The PDK used here is ASAP7 with modified .lib files: the timing, capacitance and power values were changed, while the .lef, .gds and wire RC files are unchanged. All results below are for the modified .lib, and differ from what the original PDK gives.

$ cat config.mk
export PLATFORM = asap7
export DESIGN_NAME = fifo_wr_arb_flat
export DESIGN_NICKNAME = d
export VERILOG_FILES = /design/src/rtl/fifo_wr_arb_if.sv /design/src/rtl/fifo_wr_arb.sv /design/src/flat_wrapper.sv
export SDC_FILE = /design/constraint.sdc
export NUM_CORES = 1
export LEC_CHECK = 0
export ABC_AREA = 1
export BC_NLDM_LIB_FILES = /design/modified/asap7sc7p5t_AO_RVT_FF_nldm_211120.lib /design/modified/asap7sc7p5t_INVBUF_RVT_FF_nldm_220122.lib /design/modified/asap7sc7p5t_OA_RVT_FF_nldm_211120.lib /design/modified/asap7sc7p5t_SIMPLE_RVT_FF_nldm_211120.lib /design/modified/asap7sc7p5t_SEQ_RVT_FF_nldm_220123.lib
export BUFFER_PORTS_ARGS = -buffer_cell BUFx2_ASAP7_75t_R
export CAP_MARGIN = 20
export CORE_UTILIZATION = 43
export CORNER = BC
export DETAILED_ROUTE_END_ITERATION = 12
export PLACE_DENSITY = 0.91
export SLEW_MARGIN = 10
export SYNTH_ARGS = -nofsm -noshare
export SYNTH_HDL_FRONTEND = slang
export SYNTH_SLANG_ARGS = --single-unit
$ cat constraint.sdc
# times in ps, capacitances in fF
create_clock -name clk -period 160 [get_ports clk]
set_input_delay 8 -clock clk [delete_from_list [all_inputs] [get_ports clk]]
set_output_delay 8 -clock clk [all_outputs]
set_load 10 [all_outputs]
$ cat src/rtl/fifo_wr_arb_if.sv
// Bundle of requester, fifo-write and status signals around the two-port fifo write arbiter.
// The master side drives requests and the fifo full flag; the slave side is the arbiter.
interface fifo_wr_arb_if #(
    parameter int DATA_W = 8
);
    logic              req0;
    logic [DATA_W-1:0] data0;
    logic              last0;
    logic              ack0;
    logic              req1;
    logic [DATA_W-1:0] data1;
    logic              last1;
    logic              ack1;
    logic              fifo_full;
    logic              fifo_write_en;
    logic [DATA_W-1:0] fifo_data;
    logic [1:0]        grant;
    logic [15:0]       cnt0;
    logic [15:0]       cnt1;

    modport master (
        output req0, data0, last0, req1, data1, last1, fifo_full,
        input  ack0, ack1, fifo_write_en, fifo_data, grant, cnt0, cnt1
    );

    modport slave (
        input  req0, data0, last0, req1, data1, last1, fifo_full,
        output ack0, ack1, fifo_write_en, fifo_data, grant, cnt0, cnt1
    );
endinterface

$ cat src/rtl/fifo_wr_arb.sv
// Two-requester round-robin write arbiter feeding a fifo write port, with a burst-length cap.
// Define FIFO_ARB_CNT_EN to build the saturating per-requester beat counters cnt0/cnt1.
module fifo_wr_arb #(
    parameter int DATA_W    = 8,
    parameter int MAX_BURST = 4
) (
    input  logic         clk,
    input  logic         rst_n,
    fifo_wr_arb_if.slave bus
);

    typedef enum logic [1:0] {
        IDLE = 2'b00,
        G0   = 2'b01,
        G1   = 2'b10
    } state_t;

    localparam logic [3:0] BURST_LAST = 4'(MAX_BURST - 1);

    state_t            state_q, state_d;
    logic              ptr_q, ptr_d;
    logic [3:0]        beat_q, beat_d;
    logic              ack0_s, ack1_s;
    logic [DATA_W-1:0] fifo_data_s;

    // State, priority pointer and beat counter registers.
    always_ff @(posedge clk or negedge rst_n) begin
        if (!rst_n) begin
            state_q <= IDLE;
            ptr_q   <= 1'b0;
            beat_q  <= 4'd0;
        end else begin
            state_q <= state_d;
            ptr_q   <= ptr_d;
            beat_q  <= beat_d;
        end
    end

    // Next-state and beat-transfer decode; a stalled beat never releases the grant.
    always_comb begin
        state_d     = state_q;
        ptr_d       = ptr_q;
        beat_d      = beat_q;
        ack0_s      = 1'b0;
        ack1_s      = 1'b0;
        fifo_data_s = '0;
        case (state_q)
            IDLE: begin
                if (bus.req0 && bus.req1) begin
                    state_d = ptr_q ? G1 : G0;
                end else if (bus.req0) begin
                    state_d = G0;
                end else if (bus.req1) begin
                    state_d = G1;
                end else begin
                    state_d = IDLE;
                end
            end
            G0: begin
                if (!bus.req0) begin
                    state_d = bus.req1 ? G1 : IDLE;
                    ptr_d   = 1'b1;
                    beat_d  = 4'd0;
                end else if (!bus.fifo_full) begin
                    ack0_s      = 1'b1;
                    fifo_data_s = bus.data0;
                    if (bus.last0 || (beat_q == BURST_LAST)) begin
                        state_d = bus.req1 ? G1 : IDLE;
                        ptr_d   = 1'b1;
                        beat_d  = 4'd0;
                    end else begin
                        beat_d = beat_q + 4'd1;
                    end
                end else begin
                    state_d = G0;
                end
            end
            G1: begin
                if (!bus.req1) begin
                    state_d = bus.req0 ? G0 : IDLE;
                    ptr_d   = 1'b0;
                    beat_d  = 4'd0;
                end else if (!bus.fifo_full) begin
                    ack1_s      = 1'b1;
                    fifo_data_s = bus.data1;
                    if (bus.last1 || (beat_q == BURST_LAST)) begin
                        state_d = bus.req0 ? G0 : IDLE;
                        ptr_d   = 1'b0;
                        beat_d  = 4'd0;
                    end else begin
                        beat_d = beat_q + 4'd1;
                    end
                end else begin
                    state_d = G1;
                end
            end
            default: begin
                state_d = IDLE;
                ptr_d   = 1'b0;
                beat_d  = 4'd0;
            end
        endcase
    end

    assign bus.ack0          = ack0_s;
    assign bus.ack1          = ack1_s;
    assign bus.fifo_write_en = ack0_s | ack1_s;
    assign bus.fifo_data     = fifo_data_s;
    assign bus.grant         = state_q;

`ifdef FIFO_ARB_CNT_EN
    logic [15:0] cnt0_q, cnt1_q;

    // Saturating accepted-beat counters, cleared only by reset.
    always_ff @(posedge clk or negedge rst_n) begin
        if (!rst_n) begin
            cnt0_q <= 16'h0000;
            cnt1_q <= 16'h0000;
        end else begin
            if (ack0_s && (cnt0_q != 16'hFFFF)) begin
                cnt0_q <= cnt0_q + 16'd1;
            end
            if (ack1_s && (cnt1_q != 16'hFFFF)) begin
                cnt1_q <= cnt1_q + 16'd1;
            end
        end
    end

    assign bus.cnt0 = cnt0_q;
    assign bus.cnt1 = cnt1_q;
`else
    assign bus.cnt0 = 16'h0000;
    assign bus.cnt1 = 16'h0000;
`endif

endmodule
$ cat src/flat_wrapper.sv
// flat-port wrapper written by rule: the top's interface ports become plain ports
module fifo_wr_arb_flat 
#(
    parameter int DATA_W    = 8,
    parameter int MAX_BURST = 4
)
  (clk, rst_n, bus_req0, bus_data0, bus_last0, bus_req1, bus_data1, bus_last1, bus_fifo_full, bus_ack0, bus_ack1, bus_fifo_write_en, bus_fifo_data, bus_grant, bus_cnt0, bus_cnt1);
  fifo_wr_arb_if #(.DATA_W(DATA_W)) bus_i ();
  input  logic clk;
  input  logic rst_n;
  input wire logic [$bits(bus_i.req0)-1:0] bus_req0;
  input wire logic [$bits(bus_i.data0)-1:0] bus_data0;
  input wire logic [$bits(bus_i.last0)-1:0] bus_last0;
  input wire logic [$bits(bus_i.req1)-1:0] bus_req1;
  input wire logic [$bits(bus_i.data1)-1:0] bus_data1;
  input wire logic [$bits(bus_i.last1)-1:0] bus_last1;
  input wire logic [$bits(bus_i.fifo_full)-1:0] bus_fifo_full;
  output wire logic [$bits(bus_i.ack0)-1:0] bus_ack0;
  output wire logic [$bits(bus_i.ack1)-1:0] bus_ack1;
  output wire logic [$bits(bus_i.fifo_write_en)-1:0] bus_fifo_write_en;
  output wire logic [$bits(bus_i.fifo_data)-1:0] bus_fifo_data;
  output wire logic [$bits(bus_i.grant)-1:0] bus_grant;
  output wire logic [$bits(bus_i.cnt0)-1:0] bus_cnt0;
  output wire logic [$bits(bus_i.cnt1)-1:0] bus_cnt1;
  assign bus_i.req0 = bus_req0;
  assign bus_i.data0 = bus_data0;
  assign bus_i.last0 = bus_last0;
  assign bus_i.req1 = bus_req1;
  assign bus_i.data1 = bus_data1;
  assign bus_i.last1 = bus_last1;
  assign bus_i.fifo_full = bus_fifo_full;
  assign bus_ack0 = bus_i.ack0;
  assign bus_ack1 = bus_i.ack1;
  assign bus_fifo_write_en = bus_i.fifo_write_en;
  assign bus_fifo_data = bus_i.fifo_data;
  assign bus_grant = bus_i.grant;
  assign bus_cnt0 = bus_i.cnt0;
  assign bus_cnt1 = bus_i.cnt1;
  fifo_wr_arb #(.DATA_W(DATA_W), .MAX_BURST(MAX_BURST)) u_core (.clk(clk), .rst_n(rst_n), .bus(bus_i));
endmodule
$ cat asap7_excerpts/config.mk
# Excerpt of asap7/config.mk
# A value set with ?= is a default, which the design's own settings replace.
export DONT_USE_CELLS          = *x1p*_ASAP7* *xp*_ASAP7*
export DONT_USE_CELLS          += SDF* ICG*
export PLACE_DENSITY ?= 0.60
export MIN_ROUTING_LAYER       ?= M2
export MIN_CLK_ROUTING_LAYER   ?= M4
export MAX_ROUTING_LAYER       ?= M7
$ cat asap7_excerpts/tech.lef
# Excerpt of asap7/lef/asap7_tech_1x_201209.lef
LAYER M1
  TYPE ROUTING ;
  DIRECTION VERTICAL ;
  PITCH 0.036 ;
  WIDTH 0.018 ;
END M1
LAYER M2
  TYPE ROUTING ;
  DIRECTION HORIZONTAL ;
  WIDTH 0.018 ;
  PITCH 0.045 0.036 ;
END M2
LAYER M3
  TYPE ROUTING ;
  DIRECTION VERTICAL ;
  PITCH 0.036 ;
  WIDTH 0.018 ;
END M3
LAYER M4
  TYPE ROUTING ;
  DIRECTION HORIZONTAL ;
  PITCH 0.048 ;
  WIDTH 0.024 ;
END M4
LAYER M5
  TYPE ROUTING ;
  DIRECTION VERTICAL ;
  PITCH 0.048 ;
  WIDTH 0.024 ;
END M5
LAYER M6
  TYPE ROUTING ;
  DIRECTION HORIZONTAL ;
  PITCH 0.064 ;
  WIDTH 0.032 ;
END M6
LAYER M7
  TYPE ROUTING ;
  DIRECTION VERTICAL ;
  PITCH 0.064 ;
  WIDTH 0.032 ;
  TYPE ROUTING ;
  DIRECTION VERTICAL ;
END M7
# Excerpt of asap7/lef/asap7sc7p5t_28_R_1x_220121a.lef
SITE asap7sc7p5t
  CLASS CORE ;
  SIZE 0.054 BY 0.270 ;
END asap7sc7p5t
$ cat asap7_excerpts/setRC.tcl
# Excerpt of asap7/setRC.tcl
# Resistance in kohm and capacitance in fF, per um of wire. Final timing uses extracted values instead.
set_layer_rc -layer M2 -resistance 4.62311E-02 -capacitance 1.84542E-01
set_layer_rc -layer M3 -resistance 3.63251E-02 -capacitance 1.53955E-01
set_layer_rc -layer M4 -resistance 2.03083E-02 -capacitance 1.89434E-01
set_layer_rc -layer M5 -resistance 1.93005E-02 -capacitance 1.71593E-01
set_layer_rc -layer M6 -resistance 1.18619E-02 -capacitance 1.76146E-01
set_layer_rc -layer M7 -resistance 1.25311E-02 -capacitance 1.47030E-01
set_wire_rc -signal -resistance 3.23151E-02 -capacitance 1.73323E-01
set_wire_rc -clock -resistance 5.13971E-02 -capacitance 1.44549E-01
$ cat asap7_excerpts/modified/cells.lib
/* modified .lib (not the original values) */
/* Excerpt of the modified library that the flow read. Cells: for some kinds of gate, the type with
   the most total area after synthesis (run 1). It also covers part of the worst setup path after
   layout (run 1). Delay tables are given for some arcs of that path, cut to the rows and columns
   near its slews and loads. Where several tables fit an arc's edges, the slowest sets its delay;
   tables that set no delay on this path are left out. The other tables are samples, cut to their
   first index points. Units and nominal conditions, the same in each file, are given once.
   Everything else is left out. */
/* /design/modified/asap7sc7p5t_AO_RVT_FF_nldm_211120.lib (modified) */
library (asap7sc7p5t_AO_RVT_FF_nldm_211120) {
  delay_model : table_lookup;
  capacitive_load_unit (1,ff);
  leakage_power_unit : "1pW";
  time_unit : "1ps";
  voltage_unit : "1V";
  nom_voltage : 0.77;
  lu_table_template (delay_template_7x7_x1) {
    variable_1 : input_net_transition;
    variable_2 : total_output_net_capacitance;
  }
  cell (AO32x1_ASAP7_75t_R) {
    area : 0.11664;
    leakage_power () {
      value : 191.276;
    }
    pin (Y) {
      direction : output;
      function : "(A1 * A2 * A3) + (B1 * B2)";
      timing () {
        related_pin : "B2";
        timing_sense : positive_unate;
        timing_type : combinational;
        when : "(A1 * A2 * !A3 * B1)";
        cell_fall (delay_template_7x7_x1) {
          index_1 ("10, 20");
          index_2 ("0.72, 1.44");
          values ( \
            "16.9969, 18.8869", \
            "19.3835, 21.258" \
          );
        }
      }
    }
    pin (A1) {
      direction : input;
      capacitance : 0.50034;
    }
    pin (A2) {
      direction : input;
      capacitance : 0.422763;
    }
    pin (A3) {
      direction : input;
      capacitance : 0.465703;
    }
    pin (B1) {
      direction : input;
      capacitance : 0.437318;
    }
    pin (B2) {
      direction : input;
      capacitance : 0.39878;
    }
  }
}
/* /design/modified/asap7sc7p5t_INVBUF_RVT_FF_nldm_220122.lib (modified) */
library (asap7sc7p5t_INVBUF_RVT_FF_nldm_211120) {
  lu_table_template (delay_template_7x7_x1) {
    variable_1 : input_net_transition;
    variable_2 : total_output_net_capacitance;
  }
  power_lut_template (power_template_7x7_x1) {
    variable_1 : input_transition_time;
    variable_2 : total_output_net_capacitance;
  }
  cell (BUFx2_ASAP7_75t_R) {
    area : 0.0729;
    leakage_power () {
      value : 112.202;
    }
    pin (Y) {
      direction : output;
      function : "A";
      internal_power () {
        related_pin : "A";
        rise_power (power_template_7x7_x1) {
          index_1 ("5, 10");
          index_2 ("1.44, 2.88, 5.76");
          values ( \
            "0.241078, 0.25208, 0.263757", \
            "0.233862, 0.243442, 0.254558" \
          );
        }
      }
    }
    pin (A) {
      direction : input;
      capacitance : 0.536649;
    }
  }
  cell (BUFx3_ASAP7_75t_R) {
    area : 0.08748;
    pin (Y) {
      direction : output;
      function : "A";
      timing () {
        related_pin : "A";
        timing_sense : positive_unate;
        timing_type : combinational;
        cell_fall (delay_template_7x7_x1) {
          index_1 ("5, 10, 20, 40");
          index_2 ("2.88, 5.76, 11.52");
          values ( \
            "10.0636, 12.0465, 15.5489", \
            "11.2426, 13.2206, 16.7243", \
            "13.4913, 15.4731, 18.9861", \
            "16.9313, 19.0009, 22.5831" \
          );
        }
      }
    }
    pin (A) {
      direction : input;
      capacitance : 0.644967;
    }
  }
  cell (INVx1_ASAP7_75t_R) {
    area : 0.04374;
    leakage_power () {
      value : 59.0353;
    }
    pin (Y) {
      direction : output;
      function : "!A";
    }
    pin (A) {
      direction : input;
      capacitance : 0.799948;
    }
  }
  cell (INVx8_ASAP7_75t_R) {
    area : 0.1458;
    pin (Y) {
      direction : output;
      function : "!A";
      timing () {
        related_pin : "A";
        timing_sense : negative_unate;
        timing_type : combinational;
        cell_rise (delay_template_7x7_x1) {
          index_1 ("5, 10, 20");
          index_2 ("5.76, 11.52");
          values ( \
            "5.75572, 7.96558", \
            "7.28781, 9.78353", \
            "9.4515, 12.7212" \
          );
        }
      }
    }
    pin (A) {
      direction : input;
      capacitance : 5.99203;
    }
  }
}
/* /design/modified/asap7sc7p5t_OA_RVT_FF_nldm_211120.lib (modified) */
library (asap7sc7p5t_OA_RVT_FF_nldm_211120) {
  lu_table_template (delay_template_7x7_x1) {
    variable_1 : input_net_transition;
    variable_2 : total_output_net_capacitance;
  }
  cell (OAI21x1_ASAP7_75t_R) {
    area : 0.11664;
    leakage_power () {
      value : 220.695;
    }
    pin (Y) {
      direction : output;
      function : "(!A1 * !A2) + (!B)";
      timing () {
        related_pin : "A1";
        timing_sense : negative_unate;
        timing_type : combinational;
        cell_rise (delay_template_7x7_x1) {
          index_1 ("5, 10, 20");
          index_2 ("0.72, 1.44, 2.88");
          values ( \
            "8.23403, 10.3032, 14.3068", \
            "9.85988, 11.8966, 15.9124", \
            "12.5733, 15.0925, 19.3941" \
          );
        }
      }
    }
    pin (A1) {
      direction : input;
      capacitance : 1.36313;
    }
    pin (A2) {
      direction : input;
      capacitance : 1.18681;
    }
    pin (B) {
      direction : input;
      capacitance : 1.51678;
    }
  }
}
/* /design/modified/asap7sc7p5t_SIMPLE_RVT_FF_nldm_211120.lib (modified) */
library (asap7sc7p5t_SIMPLE_RVT_FF_nldm_250407) {
  lu_table_template (delay_template_7x7) {
    variable_1 : input_net_transition;
    variable_2 : total_output_net_capacitance;
  }
  power_lut_template (power_template_7x7) {
    variable_1 : input_transition_time;
    variable_2 : total_output_net_capacitance;
  }
  cell (AND2x2_ASAP7_75t_R) {
    area : 0.08748;
    pin (Y) {
      direction : output;
      function : "(A * B)";
      timing () {
        related_pin : "A";
        timing_sense : positive_unate;
        timing_type : combinational;
        cell_fall (delay_template_7x7) {
          index_1 ("10, 20");
          index_2 ("2.88, 5.76");
          values ( \
            "12.7473, 15.3584", \
            "15.0097, 17.6236" \
          );
        }
      }
    }
    pin (A) {
      direction : input;
      capacitance : 0.735185;
    }
    pin (B) {
      direction : input;
      capacitance : 0.750114;
    }
  }
  cell (AND3x4_ASAP7_75t_R) {
    area : 0.20412;
    cell_leakage_power : 323.434;
    leakage_power () {
      value : 323.434;
    }
    pin (Y) {
      direction : output;
      function : "(A * B * C)";
    }
    pin (A) {
      direction : input;
      capacitance : 1.41084;
    }
    pin (B) {
      direction : input;
      capacitance : 1.35292;
    }
    pin (C) {
      direction : input;
      capacitance : 1.39905;
    }
  }
  cell (NAND2x1_ASAP7_75t_R) {
    area : 0.08748;
    cell_leakage_power : 105.153;
    leakage_power () {
      value : 105.153;
    }
    pin (Y) {
      direction : output;
      function : "(!A) + (!B)";
      timing () {
        related_pin : "A";
        timing_sense : negative_unate;
        timing_type : combinational;
        cell_rise (delay_template_7x7) {
          index_1 ("5, 10");
          index_2 ("0.72, 1.44, 2.88");
          values ( \
            "5.50601, 6.92761, 9.691", \
            "6.66973, 8.09982, 10.882" \
          );
        }
      }
      internal_power () {
        related_pin : "B";
        rise_power (power_template_7x7) {
          index_1 ("5, 10");
          index_2 ("0.72, 1.44");
          values ( \
            "0.233093, 0.254846", \
            "0.212594, 0.231467" \
          );
        }
      }
    }
    pin (A) {
      direction : input;
      capacitance : 1.12214;
    }
    pin (B) {
      direction : input;
      capacitance : 1.12377;
    }
  }
  cell (NOR2x1_ASAP7_75t_R) {
    area : 0.08748;
    cell_leakage_power : 109.636;
    leakage_power () {
      value : 109.636;
    }
    pin (Y) {
      direction : output;
      function : "(!A * !B)";
    }
    pin (A) {
      direction : input;
      capacitance : 1.29643;
    }
    pin (B) {
      direction : input;
      capacitance : 1.31399;
    }
  }
  cell (NOR2x2_ASAP7_75t_R) {
    area : 0.1458;
    pin (Y) {
      direction : output;
      function : "(!A * !B)";
      timing () {
        related_pin : "B";
        timing_sense : negative_unate;
        timing_type : combinational;
        cell_fall (delay_template_7x7) {
          index_1 ("10, 20");
          index_2 ("2.88, 5.76");
          values ( \
            "7.25752, 10.0423", \
            "9.12687, 12.44" \
          );
        }
      }
    }
    pin (A) {
      direction : input;
      capacitance : 2.50889;
    }
    pin (B) {
      direction : input;
      capacitance : 2.64963;
    }
  }
  cell (TIEHIx1_ASAP7_75t_R) {
    area : 0.04374;
    cell_leakage_power : 1.21078;
    leakage_power () {
      value : 1.21078;
    }
    pin (H) {
      direction : output;
      function : "1";
    }
  }
  cell (XOR2x2_ASAP7_75t_R) {
    area : 0.16038;
    cell_leakage_power : 313.863;
    leakage_power () {
      value : 313.863;
    }
    pin (Y) {
      direction : output;
      function : "(A * !B) + (!A * B)";
      timing () {
        related_pin : "A";
        timing_sense : non_unate;
        timing_type : combinational;
        cell_rise (delay_template_7x7) {
          index_1 ("5, 10, 20");
          index_2 ("1.44, 2.88");
          values ( \
            "23.2362, 25.8367", \
            "24.7122, 27.3169", \
            "27.2792, 29.886" \
          );
        }
      }
    }
    pin (A) {
      direction : input;
      capacitance : 0.85641;
    }
    pin (B) {
      direction : input;
      capacitance : 0.930296;
    }
  }
}
/* /design/modified/asap7sc7p5t_SEQ_RVT_FF_nldm_220123.lib (modified) */
library (asap7sc7p5t_SEQ_RVT_FF_nldm_220123) {
  lu_table_template (delay_template_7x7) {
    variable_1 : input_net_transition;
    variable_2 : total_output_net_capacitance;
  }
  power_lut_template (passive_power_template_7x1) {
    variable_1 : input_transition_time;
  }
  cell (DFFASRHQNx1_ASAP7_75t_R) {
    area : 0.37908;
    leakage_power () {
      value : 343.208;
    }
    pin (QN) {
      direction : output;
      function : "IQN";
      timing () {
        related_pin : "CLK";
        timing_sense : non_unate;
        timing_type : rising_edge;
        cell_fall (delay_template_7x7) {
          index_1 ("5, 10");
          index_2 ("0.72, 1.44");
          values ( \
            "38.3485, 42.4627", \
            "39.9573, 44.0768" \
          );
        }
      }
    }
    pin (CLK) {
      direction : input;
      capacitance : 0.588688;
      internal_power () {
        when : "(!D * !RESETN * !SETN * !QN)";
        rise_power (passive_power_template_7x1) {
          index_1 ("5, 10, 20");
          values ( \
            "0.351225, 0.346143, 0.341221" \
          );
        }
      }
    }
    pin (D) {
      direction : input;
      capacitance : 0.729412;
    }
    pin (RESETN) {
      direction : input;
      capacitance : 0.939404;
    }
    pin (SETN) {
      direction : input;
      capacitance : 1.36242;
    }
    ff (IQN,IQNN) {
      clear : "!SETN";
      clocked_on : "CLK";
      next_state : "!D";
      preset : "!RESETN";
    }
  }
}
Results with the modified .lib:
# ---- After elaboration in Yosys (flattened, before gate mapping)
# Index checks and enable logic that the tools add are counted.
dict set report word_totals {
  input_bits 23
  output_inout_bits 45
  register_bits 7
  elab_cells 58
}
dict set report op_classes {
  n_mux 36
  bitwise 2
  add_sub_neg 1
  n_eq_ne 9
  reduce_logical 7
}
# operator n
set op_table {}
lappend op_table {{8-bit two-way mux} 4}
lappend op_table {{4-bit two-way mux} 6}
lappend op_table {{2-bit two-way mux} 10}
lappend op_table {{8-bit one-hot mux with 2 select lines} 1}
lappend op_table {{1-bit two-way mux} 12}
lappend op_table {{4-bit one-hot mux with 3 select lines} 1}
lappend op_table {{4-bit by 3-bit != test with 1-bit output, second input constant} 2}
lappend op_table {{3-bit by 2-bit != test with 1-bit output, second input constant} 2}
lappend op_table {{3-bit != test, second input constant} 2}
lappend op_table {{2-bit one-hot mux with 3 select lines} 1}
lappend op_table {{5-bit AND reduction} 1}
lappend op_table {{4-bit by 1-bit adder with 4-bit output, second input constant} 1}
lappend op_table {{4-bit by 2-bit equality test with 1-bit output, second input constant} 1}
lappend op_table {{1-bit one-hot mux with 3 select lines} 1}
lappend op_table {{3-bit AND reduction} 1}
lappend op_table {{2-bit by 1-bit equality test with 1-bit output, second input constant} 1}
lappend op_table {{2-bit equality test, second input constant} 1}
lappend op_table {{2-bit zero test} 1}
lappend op_table {{1-bit logical OR} 2}
lappend op_table {{2-bit AND reduction} 1}
lappend op_table {{1-bit logical AND} 1}
lappend op_table {{1-bit NOT} 1}
lappend op_table {{1-bit bitwise OR} 1}

# ---- Longest topological paths before layout
# Gate-level depths: netlist (run 1).
dict set report depth {
  depth_word 6
  ltp_mapped 8
  mapped_depth_nobuf 7
}

# ---- Worst setup path after synthesis (run 1)
# No wires, ideal clock.
dict set report synth_path {
  path_kind {flip-flop to flip-flop}
  start {register u_core.state_q[1], in the netlist u_core.bus.grant[1]}
  end {register u_core.state_q[0], in the netlist u_core.bus.grant[0]}
  period_less_slack_ps 169.4
  setup_ps 15.5
  path_buffers 0
  setup_slack_ps -9.4
  arrival_ps 153.9
  stages_incl_launch_ff 8
  required_time_ps 144.5
  path_cell_list {DFFASRHQNx1 > INVx5 > NOR2x2 > NAND3x1 > AOI21x1 > NAND2x2 > NAND2x1 > NAND2x1}
}
dict set report synth_via {
  elab_chain_len 3
  word_cells_on_any_way 7
  classes_between {eq/ne: 4; mux: 1; reduce/logical: 2}
}
# element line
set synth_lines {}
lappend synth_lines {{start, declared} fifo_wr_arb.sv:20} ;# state_t state_q, state_d;
lappend synth_lines {{start signal, assigned} fifo_wr_arb.sv:33} ;# state_q <= state_d;
lappend synth_lines {{2-bit equality test / 2-bit by 1-bit equality test with 1-bit output (equally long branches)} fifo_wr_arb.sv:47} ;# case (state_q)
lappend synth_lines {{4-bit by 3-bit != test with 1-bit output (no line)} n/a}
lappend synth_lines {{2-bit AND reduction (no line)} n/a}
# Several ways; a longest one is shown, not always the timed one.
# A chain may end at the register's enable or synchronous reset.

# ---- Worst setup path after layout (run 1)
dict set report layout_path {
  start {register u_core.state_q[0], in the netlist u_core.bus.grant[0]}
  end {output port bus_fifo_data[5]}
}
dict set report layout_via {
  elab_chain_len 2
  word_cells_on_any_way 3
  classes_between {eq/ne: 2; mux: 1}
}
# element line
set layout_lines {}
lappend layout_lines {{2-bit equality test / 2-bit by 1-bit equality test with 1-bit output (equally long branches)} fifo_wr_arb.sv:47}
lappend layout_lines {{8-bit one-hot mux with 2 select lines (*)} fifo_wr_arb.sv:47}
lappend layout_lines {{end, declared} flat_wrapper.sv:21} ;# output wire logic [$bits(bus_i.fifo_data)-1:0] bus_fifo_data;
# Every way passes the cells marked *; elsewhere a longest branch is shown, timed or not.

# ---- The excerpt's cells in the synthesized netlist (run 1)
# lib_cell n area_um2
set synth_cell_usage {}
lappend synth_cell_usage {DFFASRHQNx1 7 2.654}
lappend synth_cell_usage {BUFx2 34 2.479}
lappend synth_cell_usage {NAND2x1 18 1.575}
lappend synth_cell_usage {AO32x1 8 0.933}
lappend synth_cell_usage {OAI21x1 5 0.583}
lappend synth_cell_usage {NOR2x1 6 0.525}
lappend synth_cell_usage {XOR2x2 2 0.321}
lappend synth_cell_usage {NOR2x2 2 0.292}
lappend synth_cell_usage {INVx1 6 0.262}
lappend synth_cell_usage {AND3x4 1 0.204}
lappend synth_cell_usage {AND2x2 2 0.175}
lappend synth_cell_usage {INVx8 1 0.146}
lappend synth_cell_usage {TIEHIx1 1 0.044}
lappend synth_cell_usage {{types not in the excerpt (11)} 21 2.624}
lappend synth_cell_usage {total 114 12.816}

# ---- Slew, load and delay along the final worst setup path (run 1)
# Loads are pin plus wire capacitance. Wire resistance can move a delay away from a plain table lookup.
dict set report layout_path_start {
  path_kind {flip-flop to output port}
  launch_clock_arrival_ps 19.5
}
# lib_cell arc edges wire_delay_in_ps input_transition_ps load_fF cell_delay_ps
set layout_arcs {}
lappend layout_arcs {DFFASRHQNx1 {CLK -> QN} {rise -> fall} 0.0 8.0 0.66 39.0}
lappend layout_arcs {BUFx3 {A -> Y} {fall -> fall} 0.0 14.3 10.96 17.0}
lappend layout_arcs {INVx8 {A -> Y} {fall -> rise} 0.8 16.7 7.23 9.4}
lappend layout_arcs {NOR2x2 {B -> Y} {rise -> fall} 0.4 11.6 4.81 9.4}
lappend layout_arcs {AND2x2 {A -> Y} {fall -> fall} 0.3 14.5 5.19 15.4}
lappend layout_arcs {AO32x1 {B2 -> Y} {fall -> fall} 0.7 12.1 1.07 18.4}
lappend layout_arcs {BUFx3 {A -> Y} {fall -> fall} 0.1 8.4 10.17 15.0}
dict set report layout_path_end {
  arrival_ps 146.2
  required_time_ps 152.0
  setup_slack_ps 5.8
}

Results with the modified .lib:
==> flow_summary.ini, run 1 <==
[outcome]
status = completed

[grt]
grt_max_degree = 14
grt_pass1_wl_um = 437
grt_overflow_total = 0
globalRouteTotalUtil = 0.05972
grt_pass1_vias = 1099

[drt]
routedWlPerCell_um = 1.354
ant_nets = 0
m4_length_um = 32
drt-initial-drc-count = 53
drt-m2-wl_um = 85
routed_wl_um = 268
vias_per_cell = 4.975
route.detailed.drc = 0
vias = 985
first_pass_iters = 3
wl_m3_um = 117

[placement]
hpwl_um = 242.5
preCtsSetupSlack_ps = 15.13
portBuffers = 35
gp_congestion = 0.5477
place_area_um2 = 15.44

[timing]
clock.fmax_mhz = 6484
rsz0062_at_grt = no
slew_violations = 0
finClkSkew_ps = 1.275
holdWs_ps = 3.571
totalNegativeSetupSlack_ps = 0
setup_viol = 0
worst_slew_pin_slew_ps = 81.57
max_slew_margin = 0.7451
finalHoldViolations = 0
final.min_clock_period_ps = 154.2
setup_ws_ps = 5.774
period_share = 0.9639

[layout]
syn2layout_area_growth_pct = 25.60
diodes = 0
nets = 184
postLayoutCellArea_um2 = 16.10
drive_gt1_frac = 0.3563

[critical_path]
worstPathArrival_ps = 146
path_max_fanout = 10
critical_path_required_ps = 152
slowest_delay_ps = 39
crit_chain = BUFx3 > INVx8 > NOR2x2 > AND2x2 > AO32x1 > BUFx3
start_kind = flip-flop
critPathTopFamily = buffers and inverters
crit_path_end_kind = output pin
cpMaxStageDelayCell = DFFASRHQNx1
crit_top_cell = BUFx3
path_class = flip-flop to output pin
path_buf_inv = 3

[clock_tree]
path_clk_slew_ps = 9
clk_path_buf_depth = 2
htree_levels = 1
postCtsSetupRepairBufs = 0
cts_buffers = 3
clk_latency_ps = 20
numClockSinks = 7
cts_tree = done
root_buffer = BUFx2

[floorplanning]
ios = 68
fp-row-count = 19
dieArea_um2 = 55.64
die_h_um = 7.459
start_util = 0.4626
fp.dieW_um = 7.459
core_area_um2 = 27.70

[yosys]
synth-seq-cells = 7
ys_seq_area_frac = 0.2071
ys_types = 24
synth_area_per_cell_um2 = 0.1124
netlist_instances = 114
yosysWarnings = 1
synth_area_um2 = 12.82

[power_and_ir_drop]
peakVddDrop_mv = 16.51
p_leak_nw = 14.07
power_density_mw_per_mm2 = 39880
power_w = 0.0006420

[flow_run]
max-cap-violations = 0

[hold_path]
hold_class = input pin to asynchronous set/reset pin
==> power breakdown <==
part	switching [W]	total (W)	internal, W
clock network	0.0000258	0.0000684	0.0000426
registers	0.0000103	0.0000928	0.0000825
logic	0.000334	0.000481	0.000147
==> worst paths after layout <==
check	from	end	slack, ps	depth (start not counted)
max reg2reg	u_core.bus.grant[0]	u_core.bus.grant[0]	13	8
min reg2reg	u_core.beat_q[0]	u_core.beat_q[0]	50	2
max in group asynchronous	rst_n	u_core.beat_q[1]	144	4
min	rst_n	u_core.bus.grant[1]	4	4
max	u_core.bus.grant[0]	bus_fifo_data[5]	6	6
min in group clk	bus_req1	u_core.bus.grant[1]	12	5
==> kinds of logic after synthesis <==
kind of cell,Yosys count,share of synthesized area
buffers and inverters,45,0.2719
AND/OR/NAND/NOR,37,0.3038
AO/OA/AOI/OAI,20,0.1729
flip-flops,7,0.2071
XOR/XNOR,3,0.03754
other,2,0.006826
==> worst reg2reg max path, stage delays in order (launching register included) <==
cell and delay [ps]:
DFFASRHQNx1 39, BUFx3 17, INVx8 10, NOR2x2 10
NAND2x1 9, AOI21x1 17, NAND2x2 17, NAND2x1 8
NAND2x1 6
==> synthesized netlist by cell type <==
master,number,area share
XOR2x2,2,0.025
NOR2x1,6,0.041
NAND2x1,18,0.12
DFFASRHQNx1,7,0.21
INVx2,1,0.0046
BUFx2,34,0.19
NAND3x1,5,0.063
AND3x4,1,0.016
AND2x2,2,0.014
INVx1,6,0.020
BUFx12f,1,0.020
NAND2x2,1,0.011
AO21x1,4,0.027
OAI21x1,5,0.046
AO32x1,8,0.073
AOI21x1,3,0.027
NOR2x2,2,0.023
INVx8,1,0.011
INVx5,1,0.0080
XNOR2x2,1,0.013
AND3x1,2,0.014
TIEHIx1,1,0.0034
TIELOx1,1,0.0034
BUFx8,1,0.014
==> stage by stage <==
step                instances  utilization
global route              198       0.5811
detailed placement        191       0.5574
CTS                       198       0.5768
floorplan                 151            -
finish                    198       0.5811
global placement          191       0.5574
==> layout by cell type (no fill, tap or decap), types with 2 or more instances in the layout <==
cell type	instances
NAND3x1	5
TIELOx1	32
AOI21x1	3
TIEHIx1	7
NAND2x1	18
NOR2x2	2
OAI21x1	5
AND2x2	2
AO32x1	8
AO21x1	4
DFFASRHQNx1	7
INVx1	6
XOR2x2	2
NOR2x1	6
AND3x1	2
BUFx3	11
BUFx2	33
==> what timing repair did <==
action,4_1_cts,5_1_grt
gates resized for setup,0,8
endpoints found under the setup margin,0,8
hold buffers,3,0
hold endpoints to repair,7,0
==> state kept, by name, summed over array words and instances, names as in the netlist <==
signal	cells
u_core.beat_q	4
u_core.bus.grant	2
u_core.ptr_q	1
==> metal layers <==
layer,vias up,global-route usage,share of wire
M7,-,0,0
M6,0,0,0
M5,0,0.04878,0.12
M4,44,0.03768,0.12
M3,84,0.1039,0.44
M2,466,0.1083,0.32
M1,391,-,-
==> final cells by class <==
type | instances | area [um^2]
Timing Repair Buffer | 41 | 3.149
Inverter | 9 | 0.5686
Sequential cell | 7 | 2.654
Fill cell | 178 | 11.61
Tie cell | 39 | 1.706
Tap cell | 38 | 1.108
Multi-Input combinational cell | 60 | 6.590
Clock buffer | 4 | 0.3208
Power figures use the tool's default switching activity.
==> inputs of run 2 (changes only) <==
ABC_AREA = unset   (was 1)
CORE_UTILIZATION = 30   (was 43)
CTS_BUF_LIST = BUFx8_ASAP7_75t_R BUFx16f_ASAP7_75t_R   (was unset)
PLACE_DENSITY = 0.72   (was 0.91)
Results with the modified .lib:
==> flow_summary.ini, run 2 <==
[critical_path]
r2r_start = u_core.bus.grant[1]
crit_top_cell = BUFx6f
path_max_fanout = 3
critical_path_required_ps = 179
ff2ff_path_depth = 6
worstPathArrival_ps = 178
cpMaxStageDelayCell = DFFASRHQNx1
start_kind = flip-flop
r2r_slack_ps = 0.7
crit_chain = BUFx6f > BUFx6f > OR4x1 > AO21x1 > OA221x2 > AO21x2
critPathTopFamily = compound AO/OA/AOI/OAI gates
path_buf_inv = 2
slowest_delay_ps = 42
cp.depth = 6
path_class = flip-flop to flip-flop
crit_path_end_kind = flip-flop
startpoint = u_core.bus.grant[1]

[power_and_ir_drop]
peakVddDrop_mv = 9.128
power_density_mw_per_mm2 = 41720
p_leak_nw = 15.27

[layout]
nets = 187
regMostFlops = u_core.beat_q
largest_register_ff_count = 4
final_common_cell = BUFx2
diodes = 0
final_cell_mix = 37 x BUFx2, 32 x TIELOx1, 11 x BUFx3
layoutNonFillerInstCount = 207
utilization = 0.4510
syn2layout_area_growth_pct = 40.17
drive_gt1_frac = 0.4540

[yosys]
synth_area_per_cell_um2 = 0.1099
synth_async_sr_flop_share = 1.000
synth_area_leader_cell = DFFASRHQNx1
ys_seq_area_frac = 0.2236
synthFlopType = DFFASRHQNx1
synth.most_common_cell = BUFx2
ys_types = 27
netlist_instances = 108
synth_common_cells = 36 x BUFx2, 9 x AO22x1, 8 x AO21x1
synth-seq-cells = 7
synth_area_um2 = 11.87
synth_top_cell_area_share = 0.2236
synth_compound_area_frac = 0.2813
synth_xor_area_frac = 0.02703
synth_adder_area_share = 0
yosys.area_share.simple = 0.1634
synth.area.top_cells = DFFASRHQNx1 22%, BUFx2 22%, AO22x1 10%, AO21x1 5.9%, AND2x2 4.4%
yosysWarnings = 1
synth_comb_area_leader = buffers and inverters

[grt]
grt.busiest_layer = M2
grtUsagem4 = 0.02498
grt_pass1_vias = 1017
grt_max_degree = 12
grt_overflow_total = 0
grt_use_m2 = 0.09146
m3_usage = 0.08522
grt_pass1_wl_um = 420
globalRouteTotalUtil = 0.04785

[floorplanning]
core_area_um2 = 36.89
start_util = 0.3217
die_h_um = 8.289
fp.dieW_um = 8.289
ios = 68
fp-row-count = 22
dieArea_um2 = 68.71

[drt]
route.detailed.drc = 0
routed_wl_um = 273
routedWlPerCell_um = 1.319
vias_per_cell = 5.092
first_pass_iters = 2
vias = 1054
drt-initial-drc-count = 7
ant_nets = 0

[flow_run]
max-cap-violations = 0

[clock_tree]
htree_levels = 1
cts_tree = done
clk_latency_ps = 23
clk_path_buf_depth = 2
path_clk_slew_ps = 6
numClockSinks = 7
root_buffer = BUFx8
cts_buffers = 3

[timing]
clock.fmax_mhz = 6279
rsz0062_at_grt = yes
setup_viol = 0
finalHoldViolations = 0
slew_violations = 0
final.min_clock_period_ps = 159.3
setup_ws_ps = 0.7269
max_slew_margin = 0.9183
finClkSkew_ps = 0.5820
worst_slew_pin_slew_ps = 26.13
period_share = 0.9955

[placement]
preCtsSetupSlack_ps = 3.257
place_inst = 197
hpwl_um = 227.2
portBuffers = 35
gp_congestion = 0.4983

[outcome]
status = completed

[hold_path]
hold_class = input pin to asynchronous set/reset pin
==> run 2: logic make-up (layout without fill, tap and decap cells) <==
group,after synthesis,after routing
simple gates,21,22
compound gates,29,29
xor+xnor,2,2
buf+inv,47,64
other cells,2,39
flops,7,7
==> run 2: final timing paths <==
path | endpoint
worst min register to register | u_core.ptr_q
worst min-delay path | u_core.beat_q[1]
min in group clk | u_core.bus.grant[1]
max in group asynchronous | u_core.bus.grant[1]
worst max-delay path | u_core.bus.grant[1]
worst max register to register | u_core.bus.grant[1]
==> run 2: layout make-up <==
| type | instances | area (um^2) |
|---|---|---|
| flip-flops and latches | 7 | 2.654 |
| multi-input cells | 53 | 5.788 |
| clock buffers | 3 | 0.5249 |
| fillers | 222 | 20.25 |
| clock inverters | 1 | 0.04374 |
| well taps | 44 | 1.283 |
| repair buffers | 51 | 4.068 |
| inverters | 9 | 0.5686 |
| tie cells | 39 | 1.706 |
==> run 2: worst reg2reg max path, delay by kind of cell (launching register included) <==
kind | cells | stage delay, ps
compound gates | 3 | 59
buf+inv | 2 | 24
flops | 1 | 42
simple gates | 1 | 31
==> run 2: power breakdown <==
group / internal, W / switching, W
combinational: 0.000202 / 0.000283
sequential: 0.0000779 / 0.00000903
clock: 0.0000925 / 0.0000295
total: 0.000373 / 0.000321
==> run 2: metrics by stage <==
stage	hold slack, ps	total power [W]	TNS [ps]	cell area, um^2
2_1_floorplan	-9.749	0.0004906	-51.23	13.59
3_3_place_gp	8.167	0.0005508	0	15.47
3_5_place_dp	8.475	0.0005510	0	15.47
4_1_cts	4.016	0.0006925	0	16.55
5_1_grt	5.544	0.0007123	-9.105	16.64
6_report	3.985	0.0006941	0	16.64
==> run 2: routing by layer <==
layer,share of wire,wire [um]
M6,0,0
M2,0.30,83
M5,0.16,44
M4,0.14,38
M3,0.39,107
M7,0,0
==> run 2: repair_timing <==
item,CTS,global route
setup endpoints to repair,9,5
pin swaps,0,4
cloned,1,0
endpoints found under the hold margin,7,0
gates resized for setup,2,0
hold buffers,3,0
setup buffers,2,1
==> inputs of run 3 (changes only) <==
BUFFER_PORTS_ARGS = -buffer_cell BUFx4_ASAP7_75t_R   (was -buffer_cell BUFx2_ASAP7_75t_R)
CORE_UTILIZATION = 32   (was 30)
HOLD_SLACK_MARGIN = 8.0   (was unset)
PLACE_DENSITY = 0.75   (was 0.72)
Results with the modified .lib:
==> flow_summary.ini, run 3 (synthesis results as in run 2) <==
[placement]
gp_congestion = 0.5298
preCtsSetupSlack_ps = 0.3411
portBuffers = 35
hpwl_um = 246.5
place_area_um2 = 16.49

[power_and_ir_drop]
power_frac_seq = 0.122
peakVddDrop_mv = 8.994
p_leak_nw = 17.43
p_sw_w = 0.0003303
power_density_mw_per_mm2 = 40930
clock_power_share = 0.163
p_sw_frac = 0.4446
power.internal_w = 0.0004126
pwr-share-comb = 0.715

[floorplanning]
dieArea_um2 = 65.43
fp.dieW_um = 8.089
core_area_um2 = 35.93
start_util = 0.3304
ios = 68
die_h_um = 8.089
fp-row-count = 22

[critical_path]
path_class = flip-flop to flip-flop
r2r_slack_ps = 2
critical_path_required_ps = 168
crit_chain = BUFx6f > INVx11 > OR4x1 > AOI21x1 > OA211x2 > AO21x1
path_buf_inv = 2
rr_endpoint = u_core.beat_q[1]
cpMaxStageDelayCell = DFFASRHQNx1
ff2ff_path_depth = 6
worstPathArrival_ps = 166
path_max_fanout = 7
start_kind = flip-flop
critPathTopFamily = compound AO/OA/AOI/OAI gates
slowest_delay_ps = 45
r2r_start = u_core.bus.grant[1]
crit_path_end_kind = flip-flop

[timing]
setup_viol = 0
holdWs_ps = 15.47
slew_violations = 0
period_share = 0.9894
final.min_clock_period_ps = 158.3
finalHoldViolations = 0
totalNegativeSetupSlack_ps = 0
rsz0062_at_grt = yes
max_slew_margin = 0.8921
finClkSkew_ps = 0.4633
worst_slew_pin_slew_ps = 34.54
setup_ws_ps = 1.689
clock.fmax_mhz = 6317

[outcome]
status = completed

[drt]
routed_wl_um = 301
drt-m2-wl_um = 104
first_pass_iters = 1
ant_nets = 0
route.detailed.drc = 0
drt-initial-drc-count = 0
vias = 1112
routedWlPerCell_um = 1.433
m4_length_um = 35
vias_per_cell = 5.295
wl_m3_um = 139

[grt]
grt_pass1_vias = 1014
globalRouteTotalUtil = 0.05395
grt_pass1_wl_um = 460
grt_overflow_total = 0
grt_max_degree = 11

[layout]
final_cell_mix = 32 x TIELOx1, 27 x BUFx4, 12 x BUFx3
nets = 190
diodes = 0
regMostFlops = u_core.beat_q
postLayoutCellArea_um2 = 18.15
drive_gt1_frac = 0.4639
syn2layout_area_growth_pct = 52.95
largest_register_ff_count = 4
utilization = 0.5053
final_common_cell = TIELOx1

[flow_run]
max-cap-violations = 0

[clock_tree]
clk_latency_ps = 22
cts_buffers = 3
cts_tree = done
numClockSinks = 7
htree_levels = 1
root_buffer = BUFx8
clk_path_buf_depth = 2
path_clk_slew_ps = 6

[hold_path]
hold_class = input pin to asynchronous set/reset pin
==> run 3: metal layers <==
metal | global-route usage | vias up | share of wire
M6 | 0 | 0 | 0
M7 | 0 | - | 0
M1 | - | 417 | -
M4 | 0.02996 | 36 | 0.12
M2 | 0.1020 | 557 | 0.35
M5 | 0.02490 | 0 | 0.073
M3 | 0.1076 | 102 | 0.46
==> run 3: power groups by stage <==
stage	clock (W)	combinational, W	sequential, W
2_1_floorplan	0	0.000391	0.0000996
3_3_place_gp	0	0.000483	0.0000913
3_5_place_dp	0	0.000485	0.0000918
4_1_cts	0.000123	0.000507	0.0000908
5_1_grt	0.000126	0.000545	0.0000917
6_report	0.000121	0.000531	0.0000906
==> run 3: final cells by class <==
type | count | area, um^2
tap | 44 | 1.283
multi-input combinational | 54 | 5.905
clock inverter | 1 | 0.04374
clock buffer | 3 | 0.5249
fill | 197 | 17.77
inverter | 9 | 0.5686
timing repair buffer | 53 | 5.468
sequential | 7 | 2.654
tie | 39 | 1.706
==> run 3: worst register-to-register path: stages, from the launching register on <==
cell	delay [ps]
DFFASRHQNx1	45
BUFx6f	14
INVx11	6
OR4x1	31
AOI21x1	16
OA211x2	24
AO21x1	9
==> run 3: worst max path at each step <==
stage,start,to,slack [ps],depth (start not counted)
4_1_cts,u_core.bus.grant[1],bus_fifo_write_en,0.4,6
6_report,u_core.bus.grant[1],u_core.beat_q[1],2,6
3_5_place_dp,u_core.bus.grant[1],u_core.beat_q[1],0.3,6
3_3_place_gp,u_core.bus.grant[1],u_core.beat_q[1],2,6
2_1_floorplan,u_core.bus.grant[0],u_core.beat_q[1],-13,5
5_1_grt,u_core.bus.grant[1],u_core.beat_q[1],-2,6
==> run 3: repair_timing <==
action	CTS	global route
resized for setup	11	2
pin swaps	1	3
hold buffers	4	0
endpoints found under the setup margin	10	9
cloned	1	1
hold endpoints to repair	7	0
setup buffers	1	2
==> run 3: through the flow <==
step,instances,total power (W)
after floorplan,145,0.0004906
after global placement,197,0.0005738
after detailed placement,197,0.0005767
after CTS,207,0.0007214
after global routing,210,0.0007628
final,210,0.0007429
